==> src/rtl/sram_2p_march_bist_if.sv <==
// sram_2p_march_bist_if: BIST pin bundle between the March engine and a two-port SRAM macro
interface sram_2p_march_bist_if #(
  parameter int DATA_W = 16,
  parameter int ADDR_W = 10
);
  logic              bist_en;
  logic              a_men;
  logic              a_wen;
  logic              a_ren;
  logic              b_men;
  logic              b_wen;
  logic              b_ren;
  logic [ADDR_W-1:0] addr;
  logic [DATA_W-1:0] din;
  logic [DATA_W-1:0] bm;
  logic [DATA_W-1:0] a_dout;
  logic [DATA_W-1:0] b_dout;
  modport master (
    output bist_en, a_men, a_wen, a_ren, b_men, b_wen, b_ren, addr, din, bm,
    input  a_dout, b_dout
  );
  modport slave (
    input  bist_en, a_men, a_wen, a_ren, b_men, b_wen, b_ren, addr, din, bm,
    output a_dout, b_dout
  );
endinterface

==> src/rtl/sram_2p_march_bist.sv <==
// sram_2p_march_bist: March C- BIST engine with on-line compare for a two-port SRAM macro
module sram_2p_march_bist #(
  parameter int                DATA_W    = 16,
  parameter int                ADDR_W    = 10,
  parameter int                DEPTH     = 1024,
  parameter int                NUM_PORTS = 2,
  parameter int                READ_LAT  = 1,
  parameter logic [DATA_W-1:0] DATA_BG   = '0,
  parameter int                FCNT_W    = 8
) (
  input  logic                 clk_i,
  input  logic                 rst_ni,
  input  logic                 start_i,
  output logic                 busy_o,
  output logic                 done_o,
  output logic                 pass_o,
  output logic                 fail_o,
  output logic                 fail_port_o,
  output logic [ADDR_W-1:0]    fail_addr_o,
  output logic [2:0]           fail_elem_o,
  output logic [FCNT_W-1:0]    fail_cnt_o,
  sram_2p_march_bist_if.master mem
);
  typedef enum logic [1:0] {IDLE, RUN, DRAIN, DONE} state_e;
  typedef struct packed {
    logic              vld;
    logic              port;
    logic [ADDR_W-1:0] addr;
    logic [2:0]        elem;
    logic              one;
  } rd_t;
  typedef struct packed {
    logic              en;
    logic              a_men;
    logic              a_wen;
    logic              a_ren;
    logic              b_men;
    logic              b_wen;
    logic              b_ren;
    logic [ADDR_W-1:0] addr;
    logic [DATA_W-1:0] din;
    logic [DATA_W-1:0] bm;
  } op_t;
  localparam logic [ADDR_W:0] LAST      = (ADDR_W+1)'(DEPTH-1);
  localparam logic [1:0]      DRAIN_END = 2'(READ_LAT-1);
  localparam logic            PORT_END  = 1'(NUM_PORTS-1);
  state_e            state_q, state_d;
  logic              port_q, port_d, phase_q, phase_d;
  logic [2:0]        elem_q, elem_d;
  logic [ADDR_W:0]   addr_q, addr_d;
  logic [1:0]        drain_q, drain_d;
  op_t               op_q, op_d;
  rd_t               pipe_q [READ_LAT+1];
  rd_t               rd_d;
  logic              run, wr, val, down, last_op, addr_end, mis;
  logic              fail_q, pass_q, done_q, fport_q;
  logic [ADDR_W-1:0] faddr_q;
  logic [2:0]        felem_q;
  logic [FCNT_W-1:0] fcnt_q;
  logic [DATA_W-1:0] dout, exp_data;
  assign down     = elem_q == 3'd3 || elem_q == 3'd4;
  assign last_op  = phase_q || elem_q == 3'd0 || elem_q == 3'd5;
  assign addr_end = down ? addr_q == '0 : addr_q == LAST;
  assign dout     = pipe_q[READ_LAT].port ? mem.b_dout : mem.a_dout;
  assign exp_data = pipe_q[READ_LAT].one ? ~DATA_BG : DATA_BG;
  assign mis      = pipe_q[READ_LAT].vld && dout != exp_data;
  // March sequencer: r/w phase, then address, then element, then port, then drain and done
  always_comb begin
    state_d = state_q;
    port_d  = port_q;
    phase_d = phase_q;
    elem_d  = elem_q;
    addr_d  = addr_q;
    drain_d = drain_q;
    case (state_q)
      IDLE: if (start_i) begin
        state_d = RUN;
        port_d  = 1'b0;
        phase_d = 1'b0;
        elem_d  = '0;
        addr_d  = '0;
      end
      RUN: if (!last_op) phase_d = 1'b1;
      else if (!addr_end) begin
        phase_d = 1'b0;
        addr_d  = down ? addr_q - 1'b1 : addr_q + 1'b1;
      end else if (elem_q != 3'd5) begin
        phase_d = 1'b0;
        elem_d  = elem_q + 3'd1;
        addr_d  = (elem_q == 3'd2 || elem_q == 3'd3) ? LAST : '0;
      end else if (port_q != PORT_END) begin
        port_d  = 1'b1;
        phase_d = 1'b0;
        elem_d  = '0;
        addr_d  = '0;
      end else begin
        state_d = DRAIN;
        drain_d = '0;
      end
      DRAIN: begin
        state_d = drain_q == DRAIN_END ? DONE : DRAIN;
        drain_d = drain_q + 2'd1;
      end
      default: state_d = IDLE;
    endcase
  end
  // Decode next cycle's op so the macro pins and the compare tag come straight from flops
  always_comb begin
    run        = state_d == RUN;
    wr         = run && (elem_d == 3'd0 || phase_d);
    val        = wr ? elem_d[0] : ~elem_d[0];
    op_d.en    = run || state_d == DRAIN;
    op_d.a_men = run && !port_d;
    op_d.a_wen = wr && !port_d;
    op_d.a_ren = run && !wr && !port_d;
    op_d.b_men = run && port_d;
    op_d.b_wen = wr && port_d;
    op_d.b_ren = run && !wr && port_d;
    op_d.addr  = run ? addr_d[ADDR_W-1:0] : '0;
    op_d.din   = wr ? (val ? ~DATA_BG : DATA_BG) : '0;
    op_d.bm    = {DATA_W{wr}};
    rd_d       = '{vld: run && !wr, port: port_d, addr: addr_d[ADDR_W-1:0], elem: elem_d, one: val};
  end
  // Sequencer state, registered macro pins and the read-tag shift register
  always_ff @(posedge clk_i or negedge rst_ni) begin
    if (!rst_ni) begin
      state_q <= IDLE;
      port_q  <= 1'b0;
      phase_q <= 1'b0;
      elem_q  <= '0;
      addr_q  <= '0;
      drain_q <= '0;
      op_q    <= '0;
      for (int i = 0; i <= READ_LAT; i++) pipe_q[i] <= '0;
    end else begin
      state_q   <= state_d;
      port_q    <= port_d;
      phase_q   <= phase_d;
      elem_q    <= elem_d;
      addr_q    <= addr_d;
      drain_q   <= drain_d;
      op_q      <= op_d;
      pipe_q[0] <= rd_d;
      for (int i = 1; i <= READ_LAT; i++) pipe_q[i] <= pipe_q[i-1];
    end
  end
  // Results: clear on start, snapshot the first miscompare, saturate the count, verdict at done
  always_ff @(posedge clk_i or negedge rst_ni) begin
    if (!rst_ni) begin
      done_q  <= 1'b0;
      pass_q  <= 1'b0;
      fail_q  <= 1'b0;
      fport_q <= 1'b0;
      faddr_q <= '0;
      felem_q <= '0;
      fcnt_q  <= '0;
    end else begin
      done_q <= state_d == DONE;
      if (state_q == IDLE && start_i) begin
        pass_q  <= 1'b0;
        fail_q  <= 1'b0;
        fport_q <= 1'b0;
        faddr_q <= '0;
        felem_q <= '0;
        fcnt_q  <= '0;
      end else if (mis) begin
        fail_q <= 1'b1;
        if (!fail_q) begin
          fport_q <= pipe_q[READ_LAT].port;
          faddr_q <= pipe_q[READ_LAT].addr;
          felem_q <= pipe_q[READ_LAT].elem;
        end
        if (fcnt_q != '1) fcnt_q <= fcnt_q + 1'b1;
      end
      if (state_d == DONE) pass_q <= !(fail_q || mis);
    end
  end
  assign busy_o      = op_q.en;
  assign done_o      = done_q;
  assign pass_o      = pass_q;
  assign fail_o      = fail_q;
  assign fail_port_o = fport_q;
  assign fail_addr_o = faddr_q;
  assign fail_elem_o = felem_q;
  assign fail_cnt_o  = fcnt_q;
  assign mem.bist_en = op_q.en;
  assign mem.a_men   = op_q.a_men;
  assign mem.a_wen   = op_q.a_wen;
  assign mem.a_ren   = op_q.a_ren;
  assign mem.b_men   = op_q.b_men;
  assign mem.b_wen   = op_q.b_wen;
  assign mem.b_ren   = op_q.b_ren;
  assign mem.addr    = op_q.addr;
  assign mem.din     = op_q.din;
  assign mem.bm      = op_q.bm;
endmodule

==> src/flat_wrapper.sv <==
// flat-port wrapper written by rule: the top's interface ports become plain ports
module sram_2p_march_bist_flat 
#(
  parameter int                DATA_W    = 16,
  parameter int                ADDR_W    = 10,
  parameter int                DEPTH     = 1024,
  parameter int                NUM_PORTS = 2,
  parameter int                READ_LAT  = 1,
  parameter logic [DATA_W-1:0] DATA_BG   = '0,
  parameter int                FCNT_W    = 8
)
  (clk_i, rst_ni, start_i, busy_o, done_o, pass_o, fail_o, fail_port_o, fail_addr_o, fail_elem_o, fail_cnt_o, mem_bist_en, mem_a_men, mem_a_wen, mem_a_ren, mem_b_men, mem_b_wen, mem_b_ren, mem_addr, mem_din, mem_bm, mem_a_dout, mem_b_dout);
  sram_2p_march_bist_if #(.DATA_W(DATA_W), .ADDR_W(ADDR_W)) mem_i ();
  input  logic clk_i;
  input  logic rst_ni;
  input  logic start_i;
  output logic busy_o;
  output logic done_o;
  output logic pass_o;
  output logic fail_o;
  output logic fail_port_o;
  output logic [ADDR_W-1:0] fail_addr_o;
  output logic [2:0] fail_elem_o;
  output logic [FCNT_W-1:0] fail_cnt_o;
  output wire logic [$bits(mem_i.bist_en)-1:0] mem_bist_en;
  output wire logic [$bits(mem_i.a_men)-1:0] mem_a_men;
  output wire logic [$bits(mem_i.a_wen)-1:0] mem_a_wen;
  output wire logic [$bits(mem_i.a_ren)-1:0] mem_a_ren;
  output wire logic [$bits(mem_i.b_men)-1:0] mem_b_men;
  output wire logic [$bits(mem_i.b_wen)-1:0] mem_b_wen;
  output wire logic [$bits(mem_i.b_ren)-1:0] mem_b_ren;
  output wire logic [$bits(mem_i.addr)-1:0] mem_addr;
  output wire logic [$bits(mem_i.din)-1:0] mem_din;
  output wire logic [$bits(mem_i.bm)-1:0] mem_bm;
  input wire logic [$bits(mem_i.a_dout)-1:0] mem_a_dout;
  input wire logic [$bits(mem_i.b_dout)-1:0] mem_b_dout;
  assign mem_bist_en = mem_i.bist_en;
  assign mem_a_men = mem_i.a_men;
  assign mem_a_wen = mem_i.a_wen;
  assign mem_a_ren = mem_i.a_ren;
  assign mem_b_men = mem_i.b_men;
  assign mem_b_wen = mem_i.b_wen;
  assign mem_b_ren = mem_i.b_ren;
  assign mem_addr = mem_i.addr;
  assign mem_din = mem_i.din;
  assign mem_bm = mem_i.bm;
  assign mem_i.a_dout = mem_a_dout;
  assign mem_i.b_dout = mem_b_dout;
  sram_2p_march_bist #(.DATA_W(DATA_W), .ADDR_W(ADDR_W), .DEPTH(DEPTH), .NUM_PORTS(NUM_PORTS), .READ_LAT(READ_LAT), .DATA_BG(DATA_BG), .FCNT_W(FCNT_W)) u_core (.clk_i(clk_i), .rst_ni(rst_ni), .start_i(start_i), .busy_o(busy_o), .done_o(done_o), .pass_o(pass_o), .fail_o(fail_o), .fail_port_o(fail_port_o), .fail_addr_o(fail_addr_o), .fail_elem_o(fail_elem_o), .fail_cnt_o(fail_cnt_o), .mem(mem_i));
endmodule
==> config.mk <==
export PLATFORM = ihp-sg13g2
export DESIGN_NAME = sram_2p_march_bist_flat
export DESIGN_NICKNAME = d
export VERILOG_FILES = /design/src/rtl/sram_2p_march_bist_if.sv /design/src/rtl/sram_2p_march_bist.sv /design/src/flat_wrapper.sv
export SDC_FILE = /design/constraint.sdc
export NUM_CORES = 1
export LEC_CHECK = 0
export ABC_AREA = 1
export BUFFER_PORTS_ARGS = -buffer_cell sg13g2_buf_2
export CAP_MARGIN = 10
export CORE_UTILIZATION = 58
export CTS_CLUSTER_SIZE = 6
export DETAILED_ROUTE_END_ITERATION = 10
export GPL_ROUTABILITY_DRIVEN = 0
export PLACE_DENSITY_LB_ADDON = 0.1
export SYNTH_ARGS = -nofsm -noshare
export SYNTH_HDL_FRONTEND = slang
export SYNTH_SLANG_ARGS = --single-unit
==> constraint.sdc <==
create_clock -name clk_i -period 3.5 [get_ports clk_i]
set_clock_uncertainty 0.05 [all_clocks]
set_input_delay 0.175 -clock clk_i [delete_from_list [all_inputs] [get_ports clk_i]]
set_output_delay 0.175 -clock clk_i [all_outputs]
set_load 0.01 [all_outputs]
==> ihp-sg13g2_excerpts/config.mk <==
# From ihp-sg13g2/config.mk (excerpt)
# The design's config.mk overrides what is set with ?=.
export DONT_USE_CELLS += \
sg13g2_lgcp_1 \
sg13g2_sighold \
sg13g2_slgcp_1 \
sg13g2_dfrbp_2
export CORE_MARGIN ?= 17.5
export PLACE_DENSITY ?= 0.65
export MIN_ROUTING_LAYER    ?= Metal2
export MAX_ROUTING_LAYER    ?= Metal5
==> ihp-sg13g2_excerpts/tech.lef <==
# From ihp-sg13g2/lef/sg13g2_tech.lef (excerpt)
LAYER Metal2
  TYPE ROUTING ;
  DIRECTION VERTICAL ;
  PITCH 0.48 ;
  WIDTH 0.20 ;
END Metal2
LAYER Metal3
  TYPE ROUTING ;
  DIRECTION HORIZONTAL ;
  PITCH 0.42 ;
  WIDTH 0.20 ;
END Metal3
LAYER Metal4
  TYPE ROUTING ;
  DIRECTION VERTICAL ;
  PITCH 0.48 ;
  WIDTH 0.20 ;
END Metal4
LAYER Metal5
  TYPE ROUTING ;
  DIRECTION HORIZONTAL ;
  PITCH 0.42 ;
  WIDTH 0.20 ;
END Metal5
# From ihp-sg13g2/lef/sg13g2_stdcell.lef (excerpt)
SITE CoreSite
  CLASS CORE ;
  SIZE 0.48 BY 3.78 ;
END CoreSite
==> ihp-sg13g2_excerpts/setRC.tcl <==
# From ihp-sg13g2/setRC.tcl (excerpt)
# kohm/um and pF/um, for estimates until the routed wires are extracted.
set_layer_rc -layer Metal2 -resistance 2.53519E-03 -capacitance 1.69121E-04
set_layer_rc -layer Metal3 -resistance 1.54329E-03 -capacitance 1.82832E-04
set_layer_rc -layer Metal4 -resistance 6.31424E-04 -capacitance 1.66454E-04
set_layer_rc -layer Metal5 -resistance 6.84051E-04 -capacitance 8.57431E-05
set_wire_rc -signal -resistance 2.07259E-03 -capacitance 1.73072E-04
set_wire_rc -clock -resistance 2.48603E-03 -capacitance 1.44812E-04
==> ihp-sg13g2_excerpts/cells.lib <==
/* An excerpt, not the whole library; the values are those that the flow read. It holds, for a
   selection of cell families, the type with the most total area after synthesis of run 1. Some
   cells of the worst setup path after layout of run 1 are included. Some of that path's arcs have
   their delay table, with only the index points near the path's slews and loads. The other tables
   are samples, cut to their first index points. Everything else is left out. */
/* ihp-sg13g2/lib/sg13g2_stdcell_typ_1p20V_25C.lib */
library (sg13g2_stdcell_typ_1p20V_25C) {
  delay_model : table_lookup;
  capacitive_load_unit (1,pf);
  leakage_power_unit : "1pW";
  time_unit : "1ns";
  voltage_unit : "1V";
  input_threshold_pct_fall : 50;
  input_threshold_pct_rise : 50;
  nom_temperature : 25;
  nom_voltage : 1.2;
  output_threshold_pct_fall : 50;
  output_threshold_pct_rise : 50;
  slew_lower_threshold_pct_fall : 20;
  slew_lower_threshold_pct_rise : 20;
  slew_upper_threshold_pct_fall : 80;
  slew_upper_threshold_pct_rise : 80;
  operating_conditions (sg13g2_stdcell_typ_1p20V_25C) {
    process : 1;
    temperature : 25;
    voltage : 1.2;
  }
  power_lut_template (POWER_7x7ds1) {
    variable_1 : input_transition_time;
    variable_2 : total_output_net_capacitance;
  }
  lu_table_template (TIMING_DELAY_7x7ds1) {
    variable_1 : input_net_transition;
    variable_2 : total_output_net_capacitance;
  }
  power_lut_template (passive_POWER_7x1ds1) {
    variable_1 : input_transition_time;
  }
  cell (sg13g2_a21oi_1) {
    area : 9.072;
    pin (Y) {
      direction : "output";
      function : "!((A1*A2)+B1)";
      timing () {
        related_pin : "A1";
        timing_sense : negative_unate;
        timing_type : combinational;
        cell_fall (TIMING_DELAY_7x7ds1) {
          index_1 ("0.0186, 0.0966");
          index_2 ("0.001, 0.0234");
          values ( \
            "0.0394872, 0.134277", \
            "0.0686326, 0.176287" \
          );
        }
      }
    }
    pin (A1) {
      direction : "input";
      capacitance : 0.00301392;
    }
    pin (A2) {
      direction : "input";
      capacitance : 0.00304949;
    }
    pin (B1) {
      direction : "input";
      capacitance : 0.00287829;
    }
  }
  cell (sg13g2_buf_1) {
    area : 7.2576;
    pin (X) {
      direction : "output";
      function : "A";
      timing () {
        related_pin : "A";
        timing_sense : positive_unate;
        timing_type : combinational;
        cell_rise (TIMING_DELAY_7x7ds1) {
          index_1 ("0.0186, 0.0966");
          index_2 ("0.0234, 0.039");
          values ( \
            "0.115315, 0.158891", \
            "0.149228, 0.192875" \
          );
        }
      }
    }
    pin (A) {
      direction : "input";
      capacitance : 0.00226339;
    }
  }
  cell (sg13g2_dfrbpq_1) {
    area : 48.9888;
    cell_leakage_power : 510.516;
    pin (Q) {
      direction : "output";
      function : "IQ";
      timing () {
        related_pin : "CLK";
        timing_sense : non_unate;
        timing_type : rising_edge;
        cell_fall (TIMING_DELAY_7x7ds1) {
          index_1 ("0.0186, 0.0966");
          index_2 ("0.001, 0.0234, 0.039");
          values ( \
            "0.154285, 0.209118, 0.243731", \
            "0.191894, 0.246853, 0.281603" \
          );
        }
      }
    }
    pin (CLK) {
      direction : "input";
      capacitance : 0.00276968;
      internal_power () {
        rise_power (passive_POWER_7x1ds1) {
          index_1 ("0.0186, 0.0966, 0.174");
          values ( \
            "0.0110468, 0.0106605, 0.0106869" \
          );
        }
      }
    }
    pin (D) {
      direction : "input";
      capacitance : 0.00141962;
    }
    pin (RESET_B) {
      direction : "input";
      capacitance : 0.00508666;
    }
    ff (IQ,IQN) {
      clear : "RESET_B'";
      clocked_on : "CLK";
      next_state : "D";
    }
  }
  cell (sg13g2_inv_1) {
    area : 5.4432;
    cell_leakage_power : 63.0032;
    pin (Y) {
      direction : "output";
      function : "!(A)";
      timing () {
        related_pin : "A";
        timing_sense : negative_unate;
        timing_type : combinational;
        cell_fall (TIMING_DELAY_7x7ds1) {
          index_1 ("0.0186, 0.0966");
          index_2 ("0.001, 0.0234");
          values ( \
            "0.0198838, 0.0721482", \
            "0.0396842, 0.11785" \
          );
        }
      }
    }
    pin (A) {
      direction : "input";
      capacitance : 0.00286745;
    }
  }
  cell (sg13g2_nand2_1) {
    area : 7.2576;
    cell_leakage_power : 81.2456;
    pin (Y) {
      direction : "output";
      function : "!(A*B)";
      internal_power () {
        related_pin : "B";
        rise_power (POWER_7x7ds1) {
          index_1 ("0.0186, 0.0966, 0.174");
          index_2 ("0.001, 0.0234, 0.039");
          values ( \
            "0.00191815, 0.00206323, 0.00203896", \
            "0.00176814, 0.00192937, 0.00193448", \
            "0.00188254, 0.00186873, 0.00190522" \
          );
        }
      }
    }
    pin (A) {
      direction : "input";
      capacitance : 0.00288593;
    }
    pin (B) {
      direction : "input";
      capacitance : 0.00297812;
    }
  }
  cell (sg13g2_nand4_1) {
    area : 10.8864;
    pin (Y) {
      direction : "output";
      function : "!(A*B*C*D)";
      timing () {
        related_pin : "A";
        timing_sense : negative_unate;
        timing_type : combinational;
        cell_rise (TIMING_DELAY_7x7ds1) {
          index_1 ("0.0186, 0.0966");
          index_2 ("0.001, 0.0234, 0.039");
          values ( \
            "0.0272544, 0.0907524, 0.133989", \
            "0.0525253, 0.133998, 0.17854" \
          );
        }
      }
    }
    pin (A) {
      direction : "input";
      capacitance : 0.00287103;
    }
    pin (B) {
      direction : "input";
      capacitance : 0.00301034;
    }
    pin (C) {
      direction : "input";
      capacitance : 0.00302907;
    }
    pin (D) {
      direction : "input";
      capacitance : 0.00299934;
    }
  }
  cell (sg13g2_nor2_1) {
    area : 7.2576;
    pin (Y) {
      direction : "output";
      function : "!(A+B)";
      timing () {
        related_pin : "B";
        timing_sense : negative_unate;
        timing_type : combinational;
        cell_rise (TIMING_DELAY_7x7ds1) {
          index_1 ("0.0186, 0.0966");
          index_2 ("0.001, 0.0234");
          values ( \
            "0.0354437, 0.167884", \
            "0.0583183, 0.203188" \
          );
        }
      }
    }
    pin (A) {
      direction : "input";
      capacitance : 0.00304068;
    }
    pin (B) {
      direction : "input";
      capacitance : 0.00291906;
    }
  }
  cell (sg13g2_o21ai_1) {
    area : 9.072;
    cell_leakage_power : 126.64;
    pin (Y) {
      direction : "output";
      function : "!((A1+A2)*B1)";
      timing () {
        related_pin : "A2";
        timing_sense : negative_unate;
        timing_type : combinational;
        cell_rise (TIMING_DELAY_7x7ds1) {
          index_1 ("0.0186, 0.0966");
          index_2 ("0.001, 0.0234");
          values ( \
            "0.0584838, 0.216364", \
            "0.0878974, 0.251992" \
          );
        }
      }
    }
    pin (A1) {
      direction : "input";
      capacitance : 0.00337155;
    }
    pin (A2) {
      direction : "input";
      capacitance : 0.0033406;
    }
    pin (B1) {
      direction : "input";
      capacitance : 0.00320963;
    }
  }
}
# == Yosys cells after proc, flatten, opt, wreduce, memory -nomap -nowiden ==
# Cells that the tools add are included.
# word_totals
reg_bits,97
inputBits,35
output_inout_bits,75
wordCells,151
# op_classes
addsub,5
reduce_logical,34
muxes,60
bitwise,1
eq_ne,20
# op_table
cell,n
$mux 11,6
$mux 16,4
$mux 10,5
$mux 3,8
$mux 8,3
$pmux 11 s2,1
$mux 1,19
$mux 2,9
$ne 16x16->1,1
$add 11x1->11 const B,1
$eq 11x10->1 const B,1
$logic_not 11->1,1
$sub 11x1->11 const B,1
$logic_and 1x1->1,10
$reduce_bool 2->1,5
$add 8x1->8 const B,1
$ne 8x8->1 const B,1
$logic_or 1x1->1,7
$eq 2x2->1 const B,3
$eq 3x2->1 const B,2
$eq 3x3->1 const B,2
$logic_not 3->1,2
$ne 2x1->1 const B,3
$ne 2x2->1 const B,3
15 further kinds,21

# == Longest topological paths before layout ==
# Gate-level depths: netlist of run 1.
# logic_depth
ltp_word,12
ltp_mapped,18
ltp_nobuf,18

# == Worst setup path before layout of run 1 ==
# Ideal clock, no wire load.
# synth_path
kind,reg2reg
start,register u_core.elem_q[1]
end,register u_core.pipe_q[16] (netlist name)
period_less_slack_ns,1.602
setup_time_ns,0.119
required_ns,3.331
path_stages_with_launch,18
arrival_ns,1.433
path_buffers,0
setup_slack_ns,1.898
path_cell_list,dfrbpq_1 nand3_1 nand2_2 inv_4 nor3_2 nand3_1 nand2_2 nand2b_2 nor2_2 inv_1 o21ai_1 o21ai_1 nor2_1 nand2_1 nand2_2 nand2_2 nand2b_1 nand2_1
# synth_rtl
element,line_no,source
"start, declared",sram_2p_march_bist.sv:49,"logic [2:0] elem_q, elem_d;"
"start signal, assigned",sram_2p_march_bist.sv:139,elem_q <= elem_d;
"end, declared",sram_2p_march_bist.sv:53,rd_t pipe_q [READ_LAT+1];

# == Final worst setup path of run 1 ==
# layout_path
start,register u_core.elem_q[1]
end,register u_core.addr_q[10]
# layout_via
elab_chain_len,6
word_cells_on_any_way,17
classes_between,eq/ne: 6; mux: 6; reduce/logical: 5
# layout_rtl
element,line_no,source
$eq 3x2->1 / $eq 3x3->1 (equally long branches),sram_2p_march_bist.sv:61,assign down = elem_q == 3'd3 || elem_q == 3'd4;
$logic_or 1x1->1,sram_2p_march_bist.sv:61,
$mux 11 / $mux 1 (equally long branches),"sram_2p_march_bist.sv:86, sram_2p_march_bist.sv:63",
$mux 11,sram_2p_march_bist.sv:84,else if (!addr_end) begin
$mux 11,sram_2p_march_bist.sv:83,RUN: if (!last_op) phase_d = 1'b1;
$pmux 11 s2,sram_2p_march_bist.sv:75,case (state_q)
"end signal, assigned",sram_2p_march_bist.sv:140,addr_q <= addr_d;
"end, declared",sram_2p_march_bist.sv:50,"logic [ADDR_W:0] addr_q, addr_d;"
# Parallel ways exist; a longest one is shown, timed or not. The select of a mux whose other input is x is not followed.
# A chain may end at the register's enable or synchronous reset.

# == Use of the excerpt's cells after synthesis of run 1 ==
# synth_cells_by_type
cell,n,area_um2
dfrbpq_1,82,4017.1
nand2_1,67,486.3
inv_1,73,397.4
o21ai_1,34,308.4
a21oi_1,33,299.4
buf_1,34,246.8
nor2_1,30,217.7
nand4_1,14,152.4
types not in the excerpt (18),101,1030.5
all cells,468,7155.9

# == Slew, load and delay along the final worst setup path of run 1 ==
# Extracted parasitics: loads include the wires, and delays are computed at the effective capacitance, not at the whole load.
# layout_path_start
kind,reg2reg
launch_clock_arrival_ns,0.3328
# layout_path_arcs
cell,pins,edge_in_out,input_wire_delay_ns,in_slew_ns,load_pF,cell_delay_ns,t_out_ns
dfrbpq_1,CLK to Q,rise to fall,0.0000,0.0346,0.0346,0.2415,0.5742
inv_1,A to Y,fall to rise,0.0005,0.1113,0.0162,0.1040,0.6788
nand3_1,A to Y,rise to fall,0.0002,0.0890,0.0105,0.1293,0.8082
nand2_2,A to Y,fall to rise,0.0001,0.1143,0.0174,0.0752,0.8835
buf_1,A to X,rise to rise,0.0002,0.0674,0.0380,0.1768,1.0605
nand2_1,A to Y,rise to fall,0.0007,0.1600,0.0083,0.1063,1.1676
nand2_1,A to Y,fall to rise,0.0000,0.0799,0.0055,0.0555,1.2231
nand2_1,A to Y,rise to fall,0.0000,0.0625,0.0128,0.0982,1.3214
nand2_1,A to Y,fall to rise,0.0001,0.0884,0.0037,0.0517,1.3732
inv_1,A to Y,rise to fall,0.0000,0.0405,0.0069,0.0411,1.4143
nor2_1,B to Y,fall to rise,0.0000,0.0306,0.0086,0.0845,1.4989
nand2_1,A to Y,rise to fall,0.0001,0.0885,0.0088,0.0893,1.5882
o21ai_1,A2 to Y,fall to rise,0.0001,0.0704,0.0188,0.2067,1.7950
nand2_1,A to Y,rise to fall,0.0004,0.2147,0.0051,0.0968,1.8921
nand4_1,A to Y,fall to rise,0.0000,0.0714,0.0044,0.0557,1.9478
a21oi_1,A1 to Y,rise to fall,0.0000,0.0515,0.0056,0.0722,2.0201
xnor2_1,B to Y,fall to fall,0.0000,0.0559,0.0044,0.1014,2.1215
nor2_1,B to Y,fall to rise,0.0000,0.0494,0.0033,0.0584,2.1800
# layout_capture
arrival_ns,2.1800
required_ns,3.6619
setup_slack_ns,1.4819

==> results of run 1 <==
==> power by group through the flow <==
stage	sequential (uW)	combinational [uW]	clock, uW
3_5_place_dp	1250	45.3	0
2_1_floorplan	1250	6.42	0
5_1_grt	1240	50.8	654
4_1_cts	1240	45.8	615
3_3_place_gp	1250	44.0	0
6_report	1240	45.4	603
==> Yosys cell counts <==
library cell,count,area share (%)
a21o_1,2,0.35
a21oi_1,33,4.2
a22oi_1,2,0.30
and2_1,7,0.89
and3_1,1,0.18
buf_1,34,3.4
buf_2,1,0.13
dfrbpq_1,82,56
inv_1,73,5.6
inv_2,1,0.10
inv_4,2,0.30
nand2_1,67,6.8
nand2_2,4,0.61
nand2b_1,5,0.63
nand2b_2,2,0.41
nand3_1,28,3.5
nand3b_1,1,0.18
nand4_1,14,2.1
nor2_1,30,3.0
nor2_2,2,0.30
nor2b_1,10,1.3
nor3_1,16,2.0
nor3_2,3,0.68
nor4_1,7,1.1
o21ai_1,34,4.3
xnor2_1,7,1.4
==> critical path: cells and delay by family, from the launching register on <==
family	cells	cell delay, ns
simple gates	11	0.92
buf+inv	3	0.32
compound gates	2	0.28
flops	1	0.24
xor+xnor	1	0.10
==> timing repair <==
action | 4_1_cts | 5_1_grt
hold endpoints to repair | 0 | 1
hold buffers | 0 | 1
setup endpoints to repair | 0 | 0
gates resized for setup | 0 | 0
setup buffers | 0 | 0
==> flip-flops by register name (all words and copies together), names as in the netlist, 3 cells and up <==
signal	flops
u_core.addr_q	11
u_core.elem_q	3
u_core.fail_addr_o	10
u_core.fail_cnt_o	8
u_core.fail_elem_o	3
u_core.mem.addr	10
u_core.pipe_q	18
==> metrics by stage <==
stage	instances	cell area, um^2	setup slack, ns
floorplan	468	7160	1.90
global placement	568	8080	1.70
detailed placement	568	8080	1.52
CTS	599	8550	1.52
global route	600	8560	1.26
finish	600	8560	1.48
==> area by class of cell <==
type                    count  share of cell area [%]
multi-input cells         275                    28.7
flip-flops and latches     82                    46.9
repair buffers            136                    13.9
clock inverters            14                   0.890
clock buffers              17                    4.58
inverters                  76                    4.98
==> cell families after synthesis <==
group,count (synthesis)
XOR/XNOR,7
AO/OA/AOI/OAI,71
AND/OR/NAND/NOR,197
buffers and inverters,111
flip-flops,82
==> routing by layer <==
| metal | vias to the layer above | GRT usage [%] |
|---|---|---|
| Metal5 | - | 0 |
| Metal4 | 0 | 0.412 |
| Metal3 | 66 | 14.0 |
| Metal2 | 1453 | 21.5 |
| Metal1 | 1806 | - |
==> final timing paths <==
path,start,to,depth (start not counted)
worst max register to register,u_core.elem_q[1],u_core.addr_q[10],17
worst max-delay path,u_core.elem_q[1],u_core.addr_q[10],17
worst min register to register,u_core.pipe_q[31],u_core.pipe_q[15],0
max in group asynchronous,rst_ni,u_core.fail_addr_o[4],5
worst min-delay path,start_i,u_core.elem_q[2],4
min in group asynchronous,rst_ni,u_core.mem.a_wen,2
==> results.toml, run 1 <==
[power_and_ir_drop]
powerDensity_nw_per_um2 = 220
power_uw = 1890
comb_power_share_pct = 2.4
internal_power_uw = 1610
p_leak_uw = 0.274
clkPwrFrac_pct = 32.0
p_sw_share_pct = 14.6
peakVddDrop_uv = 2570
p_switching_uw = 275
seq_power_share_pct = 65.6

[synth]
synthMuxAreaShare_pct = 0
synth_comb_area_leader = "simple AND/OR/NAND/NOR gates"
post_synth.cell_area_avg_um2 = 15.3
ys_types = 26
yosys.area_share.simple_pct = 23.8
synth-compound-area-share_pct = 9.15
syn_inst = 468
yosys_warnings = 1
synthXorXnorAreaFrac_pct = 1.42
syn_nets = 503
synth-seq-cells = 82
ys_seq_area_share_pct = 56.1
syn_area_um2 = 7160

[run_status]
status = "finished, violations left"
violations = "fanout limit"

[worst_setup_path]
slowest_stage = "dfrbpq_1"
path_class = "register to register"
cp-end-kind = "register"
crit_arrival_ns = 2.18
required_ns = 3.66
start_kind = "register"
max_stage_delay_ns = 0.24
path_cells = "inv_1, nand3_1, nand2_2, buf_1, nand2_1, nand2_1, nand2_1, nand2_1, inv_1, nor2_1, nand2_1, o21ai_1, nand2_1, nand4_1, a21oi_1, xnor2_1, nor2_1"
rrSetupSlack_ns = 1.48
cp_common_cell = "nand2_1"
path_max_fanout = 8

[sta]
drv_fanout = 1
setup_violations = 0
fin_setup_tns_ns = 0
whs_ns = 0.0979
clock.fmax_mhz = 496
rsz0062_at_grt = "false"
slew_headroom_pct = 87.6
fin_crit_sh_pct = 57.7
slew_violations = 0
finalCriticalPeriod_ns = 2.02
tightest_slew_ns = 0.312
hold_viol = 0

[clock_tree]
numClockSinks = 82
cts_tree = "built"
clock_latency_ns = 0.33
clk_path_buf_depth = 2
cts_root_buffer = "buf_4"
clk_pin_slew_ns = 0.03
htreeDepth = 4
cts_made_buffers = 17

[floorplanning]
die_area_um2 = 21300
dieWidth_um = 146
coreArea_um2 = 12100
taps = 0
ios = 110
initial_core_util_pct = 59.1
row_count = 29
die_h_um = 146

[global_route]
grt_first_pass_wirelength_um = 21400
grt_pass1_vias = 3431
grt_remaining_overflow = 0
grt_max_degree = 17
grt_antenna_before_repair = 0
grt_usage_pct = 8.75

[min_path]
min_path_type = "input port to register"

[routing]
vias = 3325
wire_per_inst_um = 22.4
metal3_length_um = 6140
drtIter0Drc = 127
remaining_drc_errors = 0
wirelength_um = 13400
wl_metal4_um = 347
vias_per_cell = 5.54
wl_metal2_um = 6930
firstDrtPassIters = 4
top_layer_used = "Metal4"
ant_nets = 0

[final_layout]
n_antenna_cell = 0
fill_cells = 577
area_growth_pct = 19.7
seq_area_um2 = 4020
final_common_cell = "buf_2"
final_nets = 623
fin_util_pct = 70.7
layout_common_cells = "buf_2, inv_1, dfrbpq_1"
multi_input_area_um2 = 2460
drive_above_1_share_pct = 23.3

[placement]
dp_hpwl_um = 10700
io_buffers = 109

[job]
drv_cap = 0
Power figures use the tool's default switching activity.
==> run 2: changes to the inputs <==
CORE_UTILIZATION = 54   (was 58)
clock period = 2 ns   (was 3.5 ns; I/O delays follow)
==> results.toml, run 2 (synthesized netlist as in run 1, its figures left out) <==
[run_status]
violations = "fanout limit"
status = "finished, violations left"

[final_layout]
area_growth_pct = 21.4
layout.cells.non_filler = 616
final_nets = 639
drive_above_1_share_pct = 23.4
layout_common_cells = "buf_2, inv_1, dfrbpq_1"
fill_cells = 668
largest_reg_flops = 18
final_common_cell = "buf_2"
regMostFlops = "u_core.pipe_q"
reg_top3 = "u_core.pipe_q (18), u_core.addr_q (11)"
n_antenna_cell = 0

[floorplanning]
taps = 0
dieWidth_um = 150
row_count = 30
die_area_um2 = 22500
coreArea_um2 = 13000
ios = 110
initial_core_util_pct = 55.0
die_h_um = 150

[clock_tree]
cts_made_buffers = 17
cts_root_buffer = "buf_4"
cts_tree = "built"
clk_path_buf_depth = 2
clk_pin_slew_ns = 0.04
clock_latency_ns = 0.33
htreeDepth = 4
numClockSinks = 82

[job]
drv_cap = 0

[global_route]
grt_max_degree = 17
grt_pass1_vias = 3408
grt_usage_pct = 8.09
grt_remaining_overflow = 0
grt_first_pass_wirelength_um = 21100
grt_antenna_before_repair = 0

[power_and_ir_drop]
p_leak_uw = 0.318
powerDensity_nw_per_um2 = 380
peakVddDrop_uv = 5800

[min_path]
min_to = "u_core.elem_q[2]"
min_path_cells = 4
min_from = "start_i"
min_path_type = "input port to register"

[routing]
vias_per_cell = 5.53
drtIter0Drc = 174
wl_metal4_um = 420
wire_per_inst_um = 22.0
firstDrtPassIters = 4
metal3_length_um = 6040
remaining_drc_errors = 0
top_layer_used = "Metal4"
ant_nets = 0
wirelength_um = 13600
vias = 3405
wl_metal2_um = 7120

[worst_setup_path]
rrSetupSlack_ns = 0.15
cp-end-kind = "register"
reg2reg_to = "u_core.pipe_q[16]"
required_ns = 2.17
r2r.worst_path.cells = 18
path_max_fanout = 8
start_kind = "register"
path_class = "register to register"
crit-reg2reg-launch = "u_core.elem_q[1]"
crit_arrival_ns = 2.02

[placement]
dp_cells = 571
dp_hpwl_um = 10600
io_buffers = 109

[sta]
finalCriticalPeriod_ns = 1.85
slew_violations = 0
whs_ns = 0.0640
hold_viol = 0
clock.fmax_mhz = 540
drv_fanout = 1
fin_crit_sh_pct = 92.6
setup_violations = 0
tightest_slew_ns = 0.432
slew_headroom_pct = 82.8
fin_setup_tns_ns = 0
run 2: cell count changes in the layout (fill, tap and decap cells not counted):
cell      change
buf_1        +16
nand2_1       -1
nand2_2       +1
nor2_2        +1
nor2_1        -1
dfrbpq_1      -2
dfrbpq_2      +2
run 2: layer usage:
layer,vias up,global-route usage [%]
Metal1,1834,-
Metal2,1496,20.1
Metal3,75,12.9
Metal4,0,0.123
Metal5,-,0
run 2: cell type report:
| class | instances | area [um^2] | share of cell area, % |
|---|---|---|---|
| clock buffer | 17 | 392 | 4.51 |
| clock inverter | 14 | 76.2 | 0.877 |
| inverter | 76 | 426 | 4.91 |
| multi-input combinational | 275 | 2460 | 28.4 |
| sequential | 82 | 4020 | 46.3 |
| timing repair buffer | 152 | 1310 | 15.1 |
run 2: how the worst max path moves through the flow:
stage	slack, ns	startpoint	endpoint
3_3_place_gp	0.21	u_core.elem_q[1]	u_core.pipe_q[16]
5_1_grt	-0.05	u_core.elem_q[2]	u_core.mem.a_wen
2_1_floorplan	0.40	u_core.elem_q[1]	u_core.pipe_q[16]
6_report	0.15	u_core.elem_q[1]	u_core.pipe_q[16]
4_1_cts	0.04	u_core.elem_q[1]	u_core.mem.a_wen
3_5_place_dp	0.06	u_core.elem_q[1]	u_core.pipe_q[16]
run 2: critical path: stages, from the launching register on:
cell      delay [ns]
dfrbpq_2        0.22
inv_1           0.08
nand3_1         0.12
nand2_2         0.11
inv_4           0.06
nor3_2          0.08
nand3_1         0.11
nand2_2         0.08
nand2b_2        0.08
nor2_2          0.09
nor2_1          0.06
o21ai_1         0.11
nand2_1         0.10
nor2_1          0.10
nand2_2         0.06
nand2_2         0.06
nand2_2         0.07
nand2b_1        0.05
nand2_1         0.04
run 2: what timing repair did:
| item | in CTS | in global routing |
|---|---|---|
| endpoints found under the hold margin | 3 | 0 |
| setup buffers | 0 | 13 |
| hold buffers | 1 | 0 |
| resized for setup | 0 | 4 |
| setup endpoints to repair | 0 | 19 |
run 2: power by group:
| part | internal [uW] | switching (uW) | total, uW |
|---|---|---|---|
| logic | 35.4 | 45.7 | 81.1 |
| clock network | 623 | 432 | 1060 |
| registers | 2160 | 4.69 | 2160 |
| total | 2820 | 482 | 3300 |
run 2: through the flow:
| stage | setup slack, ns | util [%] | power [uW] | cell area (um^2) |
|---|---|---|---|---|
| 2_1_floorplan | 0.398 | - | 2200 | 7160 |
| 3_3_place_gp | 0.208 | 62.3 | 2260 | 8100 |
| 3_5_place_dp | 0.0558 | 62.3 | 2270 | 8100 |
| 4_1_cts | 0.0406 | 66.0 | 3330 | 8580 |
| 5_1_grt | -0.0509 | 66.8 | 3400 | 8690 |
| 6_report | 0.147 | 66.8 | 3300 | 8690 |
==> run 3: changes to the inputs <==
==> constraint.sdc (replaced) <==
create_clock -name clk_i -period 2 [get_ports clk_i]
set_clock_uncertainty 0.05 [all_clocks]
set_input_delay 0.2 -clock clk_i [delete_from_list [all_inputs] [get_ports clk_i]]
set_output_delay 0.2 -clock clk_i [all_outputs]
set_load 0.01 [all_outputs]
==> results.toml, run 3 (synthesized netlist as in run 1, its figures left out) <==
[clock_tree]
cts_made_buffers = 17
clk_pin_slew_ns = 0.03
cts_hold_buffers = 0
clock_latency_ns = 0.33
htreeDepth = 4
cts_root_buffer = "buf_4"
cts_tree = "built"
numClockSinks = 82
clk_path_buf_depth = 2

[global_route]
grt_pass1_vias = 3432
grt_max_degree = 17
grt_first_pass_wirelength_um = 20900
grt_antenna_before_repair = 0
grt_usage_pct = 8.00
grt_remaining_overflow = 0

[final_layout]
fill_cells = 646
area_growth_pct = 20.8
n_antenna_cell = 0
drive_above_1_share_pct = 24.3
multi_input_area_um2 = 2460
layout.cells.non_filler = 608
final_common_cell = "buf_2"
layout_common_cells = "buf_2, inv_1, dfrbpq_1"
reg_top3 = "u_core.pipe_q (18), u_core.addr_q (11)"
final_nets = 631
regMostFlops = "u_core.pipe_q"
seq_area_um2 = 4020
largest_reg_flops = 18

[min_path]
min_path_type = "input port to async pin"

[sta]
drv_fanout = 1
hold_viol = 0
setup_violations = 0
whs_ns = 0.0740
fin_setup_tns_ns = 0
fin_crit_sh_pct = 92.1
setup_ws_ns = 0.158
tightest_slew_ns = 0.383
clock.fmax_mhz = 543
finalCriticalPeriod_ns = 1.84
slew_headroom_pct = 84.7
slew_violations = 0

[worst_setup_path]
crit_arrival_ns = 2.00
path_class = "register to register"
crit-reg2reg-launch = "u_core.elem_q[2]"
crit_path_start = "u_core.elem_q[2]"
cp-end-kind = "register"
start_kind = "register"
path_max_fanout = 6
required_ns = 2.16

[routing]
top_layer_used = "Metal5"
drtIter0Drc = 138
remaining_drc_errors = 0
wl_metal4_um = 261
wirelength_um = 13400
wire_per_inst_um = 22.0
firstDrtPassIters = 4
vias_per_cell = 5.61
wl_metal2_um = 6970
metal3_length_um = 6130
ant_nets = 0
vias = 3410

[job]
drv_cap = 0

[placement]
dp_cells = 572
dp_slack_ns = 0.0895
dp_hpwl_um = 10500
io_buffers = 109

[run_status]
violations = "fanout limit"
status = "finished, violations left"

[floorplanning]
row_count = 30
taps = 0
initial_core_util_pct = 55.0
dieWidth_um = 150
die_area_um2 = 22500
coreArea_um2 = 13000
ios = 110
die_h_um = 150

[power_and_ir_drop]
p_sw_share_pct = 14.6
p_leak_uw = 0.326
powerDensity_nw_per_um2 = 382
peakVddDrop_uv = 8440
p_switching_uw = 481
comb_power_share_pct = 2.4
power_uw = 3300
internal_power_uw = 2820
clkPwrFrac_pct = 32.0
seq_power_share_pct = 65.6
-- run 3: path summary, 6_finish.rpt --
path	to	slack [ns]	cells after the start
setup / recovery	u_core.addr_q[10]	0.16	17
hold / removal	u_core.state_q[0]	0.07	1
setup reg to reg	u_core.addr_q[10]	0.16	17
hold reg to reg	u_core.pipe_q[15]	0.14	0
max in group asynchronous	u_core.fail_cnt_o[6]	1.30	3
min in group clk_i	u_core.pipe_q[15]	0.14	0
-- run 3: what timing repair did --
action                                  4_1_cts  5_1_grt
resized for setup                             0        6
setup buffers                                 0        5
endpoints found under the setup margin        0       15
-- run 3: final cells by class --
| cell class | count | share of cell area [%] |
|---|---|---|
| Inverter | 76 | 4.95 |
| Clock buffer | 17 | 4.53 |
| Sequential cell | 82 | 46.5 |
| Timing Repair Buffer | 144 | 14.6 |
| Multi-Input combinational cell | 275 | 28.5 |
| Clock inverter | 14 | 0.882 |
-- run 3: per-layer routing --
layer	vias up	GRT usage [%]
Metal1	1821	-
Metal2	1526	19.3
Metal3	61	13.3
Metal4	2	0.123
Metal5	-	0
-- run 3: critical path, stage by stage, from the launching register on --
cell	delay (ns)
dfrbpq_2	0.22
inv_4	0.04
nand3_1	0.15
nand2_2	0.10
buf_8	0.10
nand2_1	0.06
nand2_1	0.05
nand2_2	0.07
nand2_1	0.04
inv_1	0.04
nor2_1	0.11
nand2_1	0.11
o21ai_1	0.19
nand2_1	0.09
nand4_1	0.06
a21oi_1	0.08
xnor2_1	0.10
nor2_1	0.06
-- run 3: power groups by stage --
stage / Combinational (uW) / Sequential [uW] / Clock (uW)
2_1_floorplan: 11.2 / 2190 / 0
3_3_place_gp: 79.3 / 2180 / 0
5_1_grt: 89.8 / 2160 / 1140
6_report: 80.7 / 2160 / 1050
4_1_cts: 82.2 / 2160 / 1070
3_5_place_dp: 81.8 / 2190 / 0
-- run 3: metrics by stage --
stage / instance area [um^2] / util, %
after floorplan: 7160 / -
after global placement: 8110 / 62.3
after detailed placement: 8110 / 62.3
after CTS: 8580 / 65.9
after global routing: 8640 / 66.4
final: 8640 / 66.4
